`config.mk`:
```
export PLATFORM = ihp-sg13g2
export DESIGN_NAME = result_uart_tx
export DESIGN_NICKNAME = d
export VERILOG_FILES = /design/src/rtl/result_uart_pkg.sv /design/src/rtl/sync_fifo.sv /design/src/rtl/result_uart_tx.sv
export SDC_FILE = /design/constraint.sdc
export NUM_CORES = 1
export LEC_CHECK = 0
export BUFFER_PORTS_ARGS = -buffer_cell sg13g2_buf_4
export CAP_MARGIN = 20
export CORE_ASPECT_RATIO = 1.75
export CORE_UTILIZATION = 35
export CTS_BUF_LIST = sg13g2_buf_8
export CTS_CLUSTER_DIAMETER = 50
export CTS_CLUSTER_SIZE = 7
export DETAILED_ROUTE_END_ITERATION = 10
export GPL_ROUTABILITY_DRIVEN = 0
export SYNTH_ARGS = -nofsm -noshare
export SYNTH_HDL_FRONTEND = slang
export SYNTH_SLANG_ARGS = --single-unit
```
`constraint.sdc`:
```
create_clock -name clk -period 1.7 [get_ports clk]
set_clock_uncertainty 0.2 [all_clocks]
set_input_delay 0.085 -clock clk [delete_from_list [all_inputs] [get_ports clk]]
set_output_delay 0.085 -clock clk [all_outputs]
set_load 0.01 [all_outputs]
```
`src/rtl/result_uart_pkg.sv`:
```
// rtl/result_uart_pkg.sv - shared types and constants for the result UART transmitter
package result_uart_pkg;

  typedef enum logic [1:0] {
    ST_IDLE  = 2'd0,
    ST_START = 2'd1,
    ST_DATA  = 2'd2,
    ST_STOP  = 2'd3
  } uart_state_e;

  localparam logic UART_START_BIT     = 1'b0;
  localparam logic UART_STOP_BIT      = 1'b1;
  localparam int   UART_BITS_PER_BYTE = 8;
  localparam int   RESULT_WIDTH       = 16;

endpackage

```
`src/rtl/sync_fifo.sv`:
```
// rtl/sync_fifo.sv - first-word-fall-through synchronous FIFO with occupancy count
module sync_fifo #(
  parameter int WIDTH = 16,
  parameter int DEPTH = 16
) (
  input  logic                     clk,
  input  logic                     reset_n,
  input  logic                     push,
  input  logic                     pop,
  input  logic [WIDTH-1:0]         wdata,
  output logic [WIDTH-1:0]         rdata,
  output logic                     full,
  output logic                     empty,
  output logic [$clog2(DEPTH):0]   count
);

  localparam int AW = $clog2(DEPTH);

  logic [WIDTH-1:0] mem [DEPTH];
  logic [AW-1:0]    wr_ptr_q, rd_ptr_q;
  logic [AW:0]      count_q, count_d;
  logic             push_ok, pop_ok;

  assign full  = (count_q == (AW+1)'(DEPTH));
  assign empty = (count_q == '0);
  assign count = count_q;
  assign rdata = mem[rd_ptr_q];

  // A push into a full FIFO is only accepted when a pop frees the slot on the same edge.
  assign pop_ok  = pop & ~empty;
  assign push_ok = push & (~full | pop_ok);

  always_comb begin
    count_d = count_q;
    if (push_ok && !pop_ok) count_d = count_q + 1'b1;
    else if (pop_ok && !push_ok) count_d = count_q - 1'b1;
  end

  always_ff @(posedge clk or negedge reset_n) begin
    if (!reset_n) begin
      wr_ptr_q <= '0;
      rd_ptr_q <= '0;
      count_q  <= '0;
    end else begin
      if (push_ok) wr_ptr_q <= wr_ptr_q + 1'b1;
      if (pop_ok)  rd_ptr_q <= rd_ptr_q + 1'b1;
      count_q <= count_d;
    end
  end

  always_ff @(posedge clk) begin
    if (push_ok) mem[wr_ptr_q] <= wdata;
  end

endmodule

```
`src/rtl/result_uart_tx.sv`:
```
// rtl/result_uart_tx.sv - captures result words on ready rising edges and sends them as two 8N1 bytes
module result_uart_tx
  import result_uart_pkg::*;
#(
  parameter int CLKS_PER_BIT = 434,
  parameter int FIFO_DEPTH   = 16
) (
  input  logic                          clk,
  input  logic                          reset_n,
  input  logic [RESULT_WIDTH-1:0]       data_in,
  input  logic                          data_ready,
  input  logic                          clr_overflow,
  output logic                          uart_txd,
  output logic                          busy,
  output logic [$clog2(FIFO_DEPTH):0]   fifo_count,
  output logic                          overflow
);

  localparam int CW = (CLKS_PER_BIT > 2) ? $clog2(CLKS_PER_BIT) : 1;

  uart_state_e             state_q, state_d;
  logic [CW-1:0]           baud_q, baud_d;
  logic [2:0]              bit_idx_q, bit_idx_d;
  logic                    byte_sel_q, byte_sel_d;
  logic [7:0]              shift_q, shift_d;
  logic [RESULT_WIDTH-1:0] hold_q, hold_d;
  logic                    txd_q, txd_d;
  logic                    ready_prev_q;
  logic                    overflow_q, overflow_d;
  logic                    busy_q;

  logic                    fifo_push, fifo_pop, fifo_full, fifo_empty;
  logic [RESULT_WIDTH-1:0] fifo_rdata;
  logic                    baud_done, load_word;

  assign fifo_push = data_ready & ~ready_prev_q;
  assign baud_done = (baud_q == CW'(CLKS_PER_BIT-1));

  sync_fifo #(.WIDTH(RESULT_WIDTH), .DEPTH(FIFO_DEPTH)) u_fifo (
    .clk     (clk),
    .reset_n (reset_n),
    .push    (fifo_push),
    .pop     (fifo_pop),
    .wdata   (data_in),
    .rdata   (fifo_rdata),
    .full    (fifo_full),
    .empty   (fifo_empty),
    .count   (fifo_count)
  );

  always_comb begin
    state_d    = state_q;
    baud_d     = baud_q + 1'b1;
    bit_idx_d  = bit_idx_q;
    byte_sel_d = byte_sel_q;
    shift_d    = shift_q;
    hold_d     = hold_q;
    txd_d      = txd_q;
    fifo_pop   = 1'b0;
    load_word  = 1'b0;

    case (state_q)
      ST_IDLE: begin
        baud_d = '0;
        txd_d  = UART_STOP_BIT;
        if (!fifo_empty) load_word = 1'b1;
      end
      ST_START: begin
        if (baud_done) begin
          state_d   = ST_DATA;
          baud_d    = '0;
          bit_idx_d = '0;
          txd_d     = shift_q[0];
        end
      end
      ST_DATA: begin
        if (baud_done) begin
          baud_d = '0;
          if (bit_idx_q == 3'(UART_BITS_PER_BYTE-1)) begin
            state_d = ST_STOP;
            txd_d   = UART_STOP_BIT;
          end else begin
            bit_idx_d = bit_idx_q + 1'b1;
            shift_d   = {1'b0, shift_q[7:1]};
            txd_d     = shift_q[1];
          end
        end
      end
      ST_STOP: begin
        if (baud_done) begin
          baud_d = '0;
          if (!byte_sel_q) begin
            byte_sel_d = 1'b1;
            shift_d    = hold_q[7:0];
            txd_d      = UART_START_BIT;
            state_d    = ST_START;
          end else if (!fifo_empty) begin
            load_word = 1'b1;
          end else begin
            state_d = ST_IDLE;
          end
        end
      end
      default: state_d = ST_IDLE;
    endcase

    // Pop straight into the start bit so consecutive words leave no idle gap.
    if (load_word) begin
      fifo_pop   = 1'b1;
      hold_d     = fifo_rdata;
      byte_sel_d = 1'b0;
      shift_d    = fifo_rdata[15:8];
      txd_d      = UART_START_BIT;
      state_d    = ST_START;
      baud_d     = '0;
    end
  end

  always_comb begin
    overflow_d = overflow_q;
    if (fifo_push && fifo_full && !fifo_pop) overflow_d = 1'b1;
    else if (clr_overflow) overflow_d = 1'b0;
  end

  always_ff @(posedge clk or negedge reset_n) begin
    if (!reset_n) begin
      state_q      <= ST_IDLE;
      baud_q       <= '0;
      bit_idx_q    <= '0;
      byte_sel_q   <= 1'b0;
      shift_q      <= '0;
      hold_q       <= '0;
      txd_q        <= UART_STOP_BIT;
      ready_prev_q <= 1'b1;
      overflow_q   <= 1'b0;
      busy_q       <= 1'b0;
    end else begin
      state_q      <= state_d;
      baud_q       <= baud_d;
      bit_idx_q    <= bit_idx_d;
      byte_sel_q   <= byte_sel_d;
      shift_q      <= shift_d;
      hold_q       <= hold_d;
      txd_q        <= txd_d;
      ready_prev_q <= data_ready;
      overflow_q   <= overflow_d;
      busy_q       <= (state_d != ST_IDLE) | (fifo_count != '0);
    end
  end

  assign uart_txd = txd_q;
  assign busy     = busy_q;
  assign overflow = overflow_q;

endmodule

```
[Word level (Yosys, flattened, before mapping)]
Memory sizes are Yosys's and may differ from the RTL's.
Index checks and enable logic that the tools add are counted.
Cells by class
  add/subtract/negate cells: 6
  $mul: 0
  divide/modulo/power cells: 0
  $lt $le $gt $ge: 0
  equality and inequality tests: 14
  shifts and indexed selects: 0
  mux-type cells: 42
  bitwise operators: 8
  reductions and logical operators: 22
Operators with widths (count)
  $mux 8: 5
  $mux 9: 2
  $pmux 9 s2: 1
  $mux 1: 17
  $pmux 8 s2: 1
  $ne 3x3->1 const B: 5
  $mux 2: 7
  $reduce_bool 2->1: 6
  $mux 5: 2
  $add 9x1->9 const B: 1
  $eq 9x9->1 const B: 1
  $mux 3: 3
  $add 4x1->4 const B: 2
  $reduce_and 4->1: 2
  $ne 2x2->1 const B: 3
  $pmux 2 s3: 1
  $pmux 3 s2: 1
  $add 5x1->5 const B: 1
  $eq 5x5->1 const B: 1
  $logic_not 5->1: 1
  $reduce_and 5->1: 1
  $reduce_bool 5->1: 1
  $sub 5x1->5 const B: 1
  $eq 2x2->1 const B: 2
  other kinds (14): 24
Storage, ports and cells
  flip-flop bits (word level): 48
  bits in latches: 0
  bits in writable memories: 256
  ROM bits: 0
  bits of input ports: 20
  output and inout port bits: 8
  word-level logic and storage cells: 106
  memories: 1
Memories
  u_fifo.mem: depth 16, width 16, rd ports 1, clocked after Yosys merged registers in 0, wr ports 1, RTL line sync_fifo.sv:19  | logic [WIDTH-1:0] mem [DEPTH];

[Longest topological paths before layout]
Gate-level depths: netlist of run 1.
  depth after elaboration: 13
  mapped depth: 11
  mapped depth without buffers: 6

[By module]
From an unflattened synthesis of run 1, not the netlist that was laid out.
Second synthesis, totals
  cell total of the unflattened synthesis: 1003
  area total of the unflattened synthesis: 26699.6 µm²
By module, submodules not included
  sync_fifo: times used 1, cells each 839, area each 23480.9 µm², seq. area each 13178.0 µm²
  result_uart_tx: times used 1, cells each 164, area each 3218.7 µm², seq. area each 1714.6 µm²

[Worst setup path before layout of run 1]
Ideal clock, no wire load.
  path type: register to register
  start point: register baud_q[1]
  end point: memory u_fifo.mem[8][10]
  setup time: 123 ps
  arrival time: 1458 ps
  required time: 1377 ps
  setup slack: -81 ps
  cell stages (with the launch flop): 12
  buffers on the path: 5
  clock period less this slack: 1781 ps
  path through: dfrbpq_1 or2_2 nor4_2 buf_8 a21o_2 o21ai_1 buf_4 buf_16 nor4_2 buf_8 buf_16 mux2_2
On the way
  longest elaborated chain between the ends: 9
RTL lines
  start: declaration: RTL line result_uart_tx.sv:22  | logic [CW-1:0] baud_q, baud_d;
  start signal: assignment: RTL line result_uart_tx.sv:139  | baud_q <= baud_d;
  $eq 9x9->1: RTL line result_uart_tx.sv:37  | assign baud_done = (baud_q == CW'(CLKS_PER_BIT-1));
  $mux 1: RTL line result_uart_tx.sv:90  | if (baud_done) begin
  $pmux 1 s2: RTL line result_uart_tx.sv:62  | case (state_q)
  $mux 1: RTL line result_uart_tx.sv:108  | if (load_word) begin
  $and 1x1->1: RTL line sync_fifo.sv:30  | assign pop_ok = pop & ~empty;
  $or 1x1->1: RTL line sync_fifo.sv:31  | assign push_ok = push & (~full | pop_ok);
  $and 1x1->1: RTL line sync_fifo.sv:31
  $mux 1: RTL line sync_fifo.sv:52  | if (push_ok) mem[wr_ptr_q] <= wdata;
  $mux 1 (not written as such): RTL line sync_fifo.sv:52
  end: declaration: RTL line sync_fifo.sv:19
No other way between the ends.

[Worst setup path in the final report of run 1]
  start point: register baud_q[1]
  end point: memory u_fifo.mem[2][10]
Same word-level chain as after synthesis.

==> results.yml, run 1 <==
floorplanning:
  start_util: 0.355
  die_w_um: 242
  placementRows: 95
  tapCellCount: 0
  core-area_um2: 74300
  die_y_um: 398
  ios: 28
  dieArea_um2: 96500
global_route:
  grt_pass1_wl_um: 69100
  grt_use_total: 0.0633
  first_global_vias: 9112
  gr-total-overflow: 0
  grt_max_degree: 9
  antenna_found_initial: 0
timing:
  finalSetupViolCount: 243
  worstMarginPinSlew_ns: 0.249
  min_period_over_period: 1.06
  rsz0062_at_grt: "yes"
  relSlewSlack: 0.901
  finalHoldViolations: 0
  slew_viol_final: 0
  max_freq_mhz: 555
  layout_min_cycle_time_ns: 1.80
  drv_fanout: 0
  timing.final.ws_setup_ns: -0.103
  tns_ns: -13.02
critical_path:
  cp_max_fo: 7
  crit_path_start_kind: "flip-flop"
  worst_r2r_path_depth: 11
  r2r_end: "u_fifo.mem[2][10]"
  worstSetupPathType: "reg2reg"
  arrival_ns: 1.79
  rrSetupSlack_ns: -0.10
  worstSetupEndpointType: "flip-flop"
  r2r_start: "baud_q[1]"
  crit_required_ns: 1.68
clock_tree:
  clkSinkCount: 304
  cts_buffers: 54
  cts_buffer_depth: 3
  cts_tree: "done"
  htree_levels: 3
  cts_root_buf: "buf_8"
  clkLatencyLatePin_ns: 0.31
  clkSlewWorstSetupHoldPaths_ns: 0.03
route:
  vias_per_cell: 6.01
  route.detailed.drc: 0
  routed_wirelength_um: 45600
  wl_per_cell_um: 32.8
  drt_first_pass_iters: 4
  vias: 8340
  ant_nets: 0
  drtIter0Drc: 418
placed_design:
  place_inst: 1275
  io_buffers: 27
  hpwl_um: 33800
cells_and_area:
  stdcell_count: 1388
  syn_to_final_growth_pct: 21.6
  fillers: 4140
  nNetsFinal: 1399
  ff_latch_area_um2: 14900
  drive_gt1_frac: 0.172
  n_antenna_cell: 0
  multi_input_area_um2: 9850
yosys:
  ys_top_cells_by_area: "dfrbpq_1 (56%), mux2_1 (19%), mux4_1 (11%)"
  synth_top_area_share: 0.565
  syn_avg_cell_area_um2: 28.3
  seq_area_frac_synth: 0.565
  syn_inst: 931
  yosys_warnings: 1
  synth_top_area_cell: "dfrbpq_1"
  mappedNetlistArea_um2: 26400
  synth-seq-cells: 304
  ys_types: 38
run_status:
  violations: "negative setup slack"
  status: "finished with violations"
hold_path:
  hold-path-endpoint: "u_fifo.count[2]"
  hold_class: "in2reg"
  min_from: "data_ready"
  whs_path_depth: 5
power:
  vdd_drop_max_mv: 4.42
  p_per_area_nw_per_um2: 687
  leakage_uw: 2.90
run:
  cap_violations: 0
==> area by class of cell <==
| class | count | share of cell area |
|---|---|---|
| Clock inverter | 6 | 0.00113 |
| Timing Repair Buffer | 243 | 0.124 |
| Multi-Input combinational cell | 510 | 0.307 |
| Sequential cell | 304 | 0.465 |
| Clock buffer | 59 | 0.0434 |
| Inverter | 10 | 0.00170 |
| Tie cell | 256 | 0.0580 |
==> worst max-delay path by stage <==
stage                         start                end  cells after the start
final                     baud_q[1]  u_fifo.mem[2][10]                     11
after global routing      baud_q[1]  u_fifo.mem[2][14]                     11
after CTS                 baud_q[2]  u_fifo.mem[2][10]                     11
after detailed placement  baud_q[6]   u_fifo.mem[3][7]                     10
after global placement    baud_q[6]   u_fifo.mem[3][7]                     10
after floorplan           baud_q[6]  u_fifo.mem[8][10]                     11
==> cell families after synthesis <==
group	Yosys count	synth area share
buffers and inverters	116	0.0615
DFF	304	0.565
AOI/OAI and AO/OA	34	0.0129
other	1	0.000275
and+or+nand+nor	88	0.0354
muxes	368	0.314
xor gates and xnor gates	20	0.0110
==> where the power goes <==
group	internal [µW]	switching, µW
Sequential	13200	890
Combinational	2320	1180
Clock	2560	1900
Total	18100	3970
==> cells in the mapped netlist, drive strengths merged <==
cell type  instances
or2                2
o21ai             14
nor2              19
xor2               7
nor4               8
a21oi             14
dfrbpq           304
a221oi             2
xnor2             13
nand2b             6
tiehi              1
a22oi              1
and2               5
nor2b              2
or3                1
mux2             289
and4               1
mux4              79
nand3              7
nand3b             2
and3               1
nand4              5
a21o               3
nor3              12
or4                1
buf              106
nand2             16
inv               10
==> sequential cells by signal (all words and copies together), names as in the netlist <==
register,flops
u_fifo.mem,256
baud_q,9
hold_q,8
shift_q,8
u_fifo.count,5
u_fifo.rd_ptr_q,4
u_fifo.wr_ptr_q,4
bit_idx_q,3
state_q,2
busy,1
byte_sel_q,1
overflow,1
ready_prev_q,1
uart_txd,1
==> routing by layer <==
| metal | vias to the layer above | global-route usage | routed length, µm |
|---|---|---|---|
| Metal1 | 4385 | - | - |
| Metal2 | 3874 | 0.179 | 28500 |
| Metal3 | 81 | 0.0820 | 16300 |
| Metal4 | 0 | 0.00164 | 766 |
| Metal5 | - | 0 | 0 |
==> per-stage QoR <==
step           setup slack, ns  utilization  instance area [µm²]  power [µW]  hold WS (ns)
2_1_floorplan          -0.0509            -                28200       16500       -0.0642
3_3_place_gp            -0.285        0.397                29500       17400        0.0137
3_5_place_dp            -0.283        0.397                29500       17500        0.0128
4_1_cts                 -0.150        0.431                32000       22100        0.0215
5_1_grt                 -0.230        0.431                32100       22800        0.0373
6_report                -0.103        0.431                32100       22000        0.0693
==> worst max-delay path: stages (launching register included) <==
cell	delay [ns]
dfrbpq_1	0.17
or2_2	0.15
nor4_2	0.17
a21o_2	0.15
o21ai_1	0.10
buf_4	0.13
buf_8	0.09
nor3_2	0.10
buf_8	0.12
buf_16	0.08
buf_16	0.07
mux2_1	0.15
==> timing repair <==
item                                   4_1_cts  5_1_grt
setup buffers                               30        5
hold buffers                                20        0
cloned                                       0        0
setup endpoints to repair                  258      276
pin swaps                                   12       10
gates resized for setup                     64       13
endpoints found under the hold margin      204        0
==> cells in the final DEF (no fill, tap or decap), types with 15 or more instances in the layout <==
cell type      Yosys  layout
tiehi              1     256
nand2_1           16      16
buf_16             7      24
buf_8             27     107
mux4_1            79      79
mux2_2            15      15
buf_1             49      85
dlygate4sd3_1      0      20
buf_4              9      37
mux2_1           274     274
nor2_1            18      18
buf_2             14      29
dfrbpq_1         304     302
Power figures use the tool's default switching activity.
==> run 2: changes to the inputs <==
--- a/config.mk
+++ b/config.mk
@@ -13,7 +13,7 @@
 export CTS_CLUSTER_DIAMETER = 50
 export CTS_CLUSTER_SIZE = 7
 export DETAILED_ROUTE_END_ITERATION = 10
-export GPL_ROUTABILITY_DRIVEN = 0
 export SYNTH_ARGS = -nofsm -noshare
 export SYNTH_HDL_FRONTEND = slang
+export SYNTH_HIERARCHICAL = 1
 export SYNTH_SLANG_ARGS = --single-unit
==> run 2 against run 1 <==
  * The flow still finishes with violations (negative setup slack)
  * Global-route usage is 0.39 points higher
  * Power is 0.19% higher
  * Die area is 1.1% higher
  * Final cell count is 6.6% higher
  * Critical endpoint is now u_fifo/mem[9][2]
==> results.yml, run 2 <==
run_status:
  status: "finished with violations"
  violations: "negative setup slack"
cells_and_area:
  largest_register: "u_fifo/mem"
  finalInstanceArea_um2: 32100
  final_cell_mix: "dfrbpq_1 (299), mux2_1 (271), tiehi (256)"
  drive_gt1_frac: 0.166
  nNetsFinal: 1490
  final_common_cell: "dfrbpq_1"
  largest_reg_flops: 256
  top_regs: "u_fifo/mem (256), baud_q (9)"
  n_antenna_cell: 0
  syn_to_final_growth_pct: 20.3
placed_design:
  io_buffers: 27
  gp_congestion: 0.444
  hpwl_um: 36300
  dpl_cell_area_um2: 29700
route:
  route.detailed.drc: 0
  ant_nets: 0
  drtIter0Drc: 436
  vias: 8895
  wl_per_cell_um: 33.1
  drt_first_pass_iters: 4
  vias_per_cell: 6.01
  routed_wirelength_um: 49000
power:
  leakage_uw: 2.95
  vdd_drop_max_mv: 7.44
  p_per_area_nw_per_um2: 687
  p_total_uw: 22100
critical_path:
  crit_required_ns: 1.68
  worst-path-buf-inv: 2
  worstSetupPathType: "reg2reg"
  r2r_end: "u_fifo/mem[9][2]"
  slowest_stage: "dfrbpq_1"
  crit_chain: "and4_1 > nand4_1 > a21oi_2 > nor2b_2 > buf_1 > a21o_2 > nor2_2 > buf_8 > mux2_2"
  rrSetupSlack_ns: -0.04
  arrival_ns: 1.72
  worstSetupEndpointType: "flip-flop"
  path_delay_family: "simple AND/OR/NAND/NOR gates"
  r2r_start: "baud_q[4]"
  crit_path_start_kind: "flip-flop"
  max_stage_delay_ns: 0.18
  worst_r2r_path_depth: 9
  cp_max_fo: 8
floorplanning:
  dieArea_um2: 97600
  die_w_um: 244
  ios: 28
  core-area_um2: 75600
  tapCellCount: 0
  placementRows: 96
  start_util: 0.353
  die_y_um: 400
yosys:
  synth_top_area_share: 0.558
  synth_flop_cell: "dfrbpq_1"
  synth.most_common_cell: "dfrbpq_1"
  ys_top_cells_by_area: "dfrbpq_1 (56%), mux2_1 (18%), mux4_1 (9.1%)"
  seq_area_frac_synth: 0.558
  yosys_warnings: 4
  synthTopCellsByCount: "dfrbpq_1 (304), mux2_1 (271), mux4_1 (64)"
  ys_types: 42
  syn_avg_cell_area_um2: 26.6
  synth_top_area_cell: "dfrbpq_1"
  synth-seq-cells: 304
  syn_inst: 1003
  mappedNetlistArea_um2: 26700
global_route:
  antenna_found_initial: 1
  first_global_vias: 9645
  grt_pass1_wl_um: 73500
  gr-total-overflow: 0
  grt_max_degree: 9
  grt_use_total: 0.0672
clock_tree:
  clkLatencyLatePin_ns: 0.31
  cts_root_buf: "buf_8"
  cts_tree: "done"
  clkSlewWorstSetupHoldPaths_ns: 0.03
  cts_buffer_depth: 3
  cts_buffers: 54
  htree_levels: 3
  clkSinkCount: 304
hold_path:
  hold_class: "in2reg"
  whs_path_depth: 3
  hold-path-endpoint: "ready_prev_q"
  min_from: "data_ready"
timing:
  drv_fanout: 0
  worstMarginPinSlew_ns: 0.348
  tns_ns: -1.07
  timing.final.ws_setup_ns: -0.0428
  relSlewSlack: 0.861
  max_freq_mhz: 574
  slew_viol_final: 0
  rsz0062_at_grt: "yes"
  finalHoldViolations: 0
  finalSetupViolCount: 78
  min_period_over_period: 1.03
  layout_min_cycle_time_ns: 1.74
run:
  cap_violations: 0
-- run 2: cell types whose count changed after synthesis, sizes merged, moves of 3 or more --
| cell | delta |
|---|---|
| a21o | +4 |
| a22oi | +29 |
| buf | -10 |
| dlygate4sd2 | +10 |
| mux2 | -3 |
| mux4 | -15 |
| nand2 | +27 |
| nand3 | +9 |
| nor2 | +20 |
| nor2b | +6 |
| nor3 | -4 |
| nor4 | -6 |
| xor2 | +3 |
-- run 2: cell type report --
type / instances / area [µm²]
clock inverter: 8 / 49.0
sequential: 304 / 14900
tie: 256 / 1860
clock buffer: 58 / 1370
fill: 4352 / 43500
timing repair buffer: 262 / 3870
multi-input combinational: 581 / 10000
inverter: 11 / 59.9
-- run 2: repair_timing --
action	in CTS	in global routing
setup buffers	23	7
hold buffers	19	0
endpoints found under the hold margin	203	0
cloned	0	0
pin swaps	6	9
endpoints found under the setup margin	126	270
gates resized for setup	14	34
-- run 2: worst max-delay path by stage --
stage,cells after the start,startpoint,to,slack (ns)
finish,9,baud_q[4],u_fifo/mem[9][2],-0.04
global route,9,baud_q[2],u_fifo/mem[9][4],-0.15
CTS,10,baud_q[5],u_fifo/mem[7][10],-0.02
detailed placement,8,baud_q[6],u_fifo/mem[14][2],-0.05
global placement,8,state_q[0],u_fifo/mem[11][5],-0.05
floorplan,16,u_fifo/count[0],u_fifo/mem[15][10],-0.24
-- run 2: kinds of logic after synthesis --
family | after synthesis | share of synthesized area
AO/OA/AOI/OAI | 68 | 0.0279
XOR/XNOR | 22 | 0.0120
buffers and inverters | 117 | 0.0692
flip-flops | 304 | 0.558
multiplexers | 350 | 0.287
other | 1 | 0.000272
AND/OR/NAND/NOR | 141 | 0.0462
-- run 2: routing by layer --
layer	vias to the layer above	share of wire	wire length, µm	GRT usage
Metal2	4154	0.62	30200	0.190
Metal1	4631	-	-	-
Metal4	0	0.021	1030	0.000524
Metal5	-	0	0	0
Metal3	110	0.36	17800	0.0876
-- run 2: worst reg2reg max path, stage by stage, from the launching register on --
cell and delay, ns:
dfrbpq_1 0.18, and4_1 0.17, nand4_1 0.18, a21oi_2 0.13
nor2b_2 0.10, buf_1 0.09, a21o_2 0.14, nor2_2 0.10
buf_8 0.15, mux2_2 0.19
-- run 2: report_power, final --
| group | switching [µW] | internal (µW) |
|---|---|---|
| sequential | 868 | 13100 |
| combinational | 1260 | 2400 |
| clock | 1900 | 2520 |
| total | 4030 | 18000 |
-- run 2: stage by stage --
| step | worst slack [ns] | hold WS (ns) | std cells | utilization |
|---|---|---|---|---|
| 3_5_place_dp | -0.0455 | 0.0234 | 1366 | 0.393 |
| 4_1_cts | -0.0163 | 0.0478 | 1474 | 0.420 |
| 3_3_place_gp | -0.0450 | 0.0185 | 1366 | 0.393 |
| 5_1_grt | -0.147 | 0.0347 | 1480 | 0.425 |
| 6_report | -0.0428 | 0.0799 | 1480 | 0.425 |
| 2_1_floorplan | -0.242 | -0.0642 | 1258 | - |
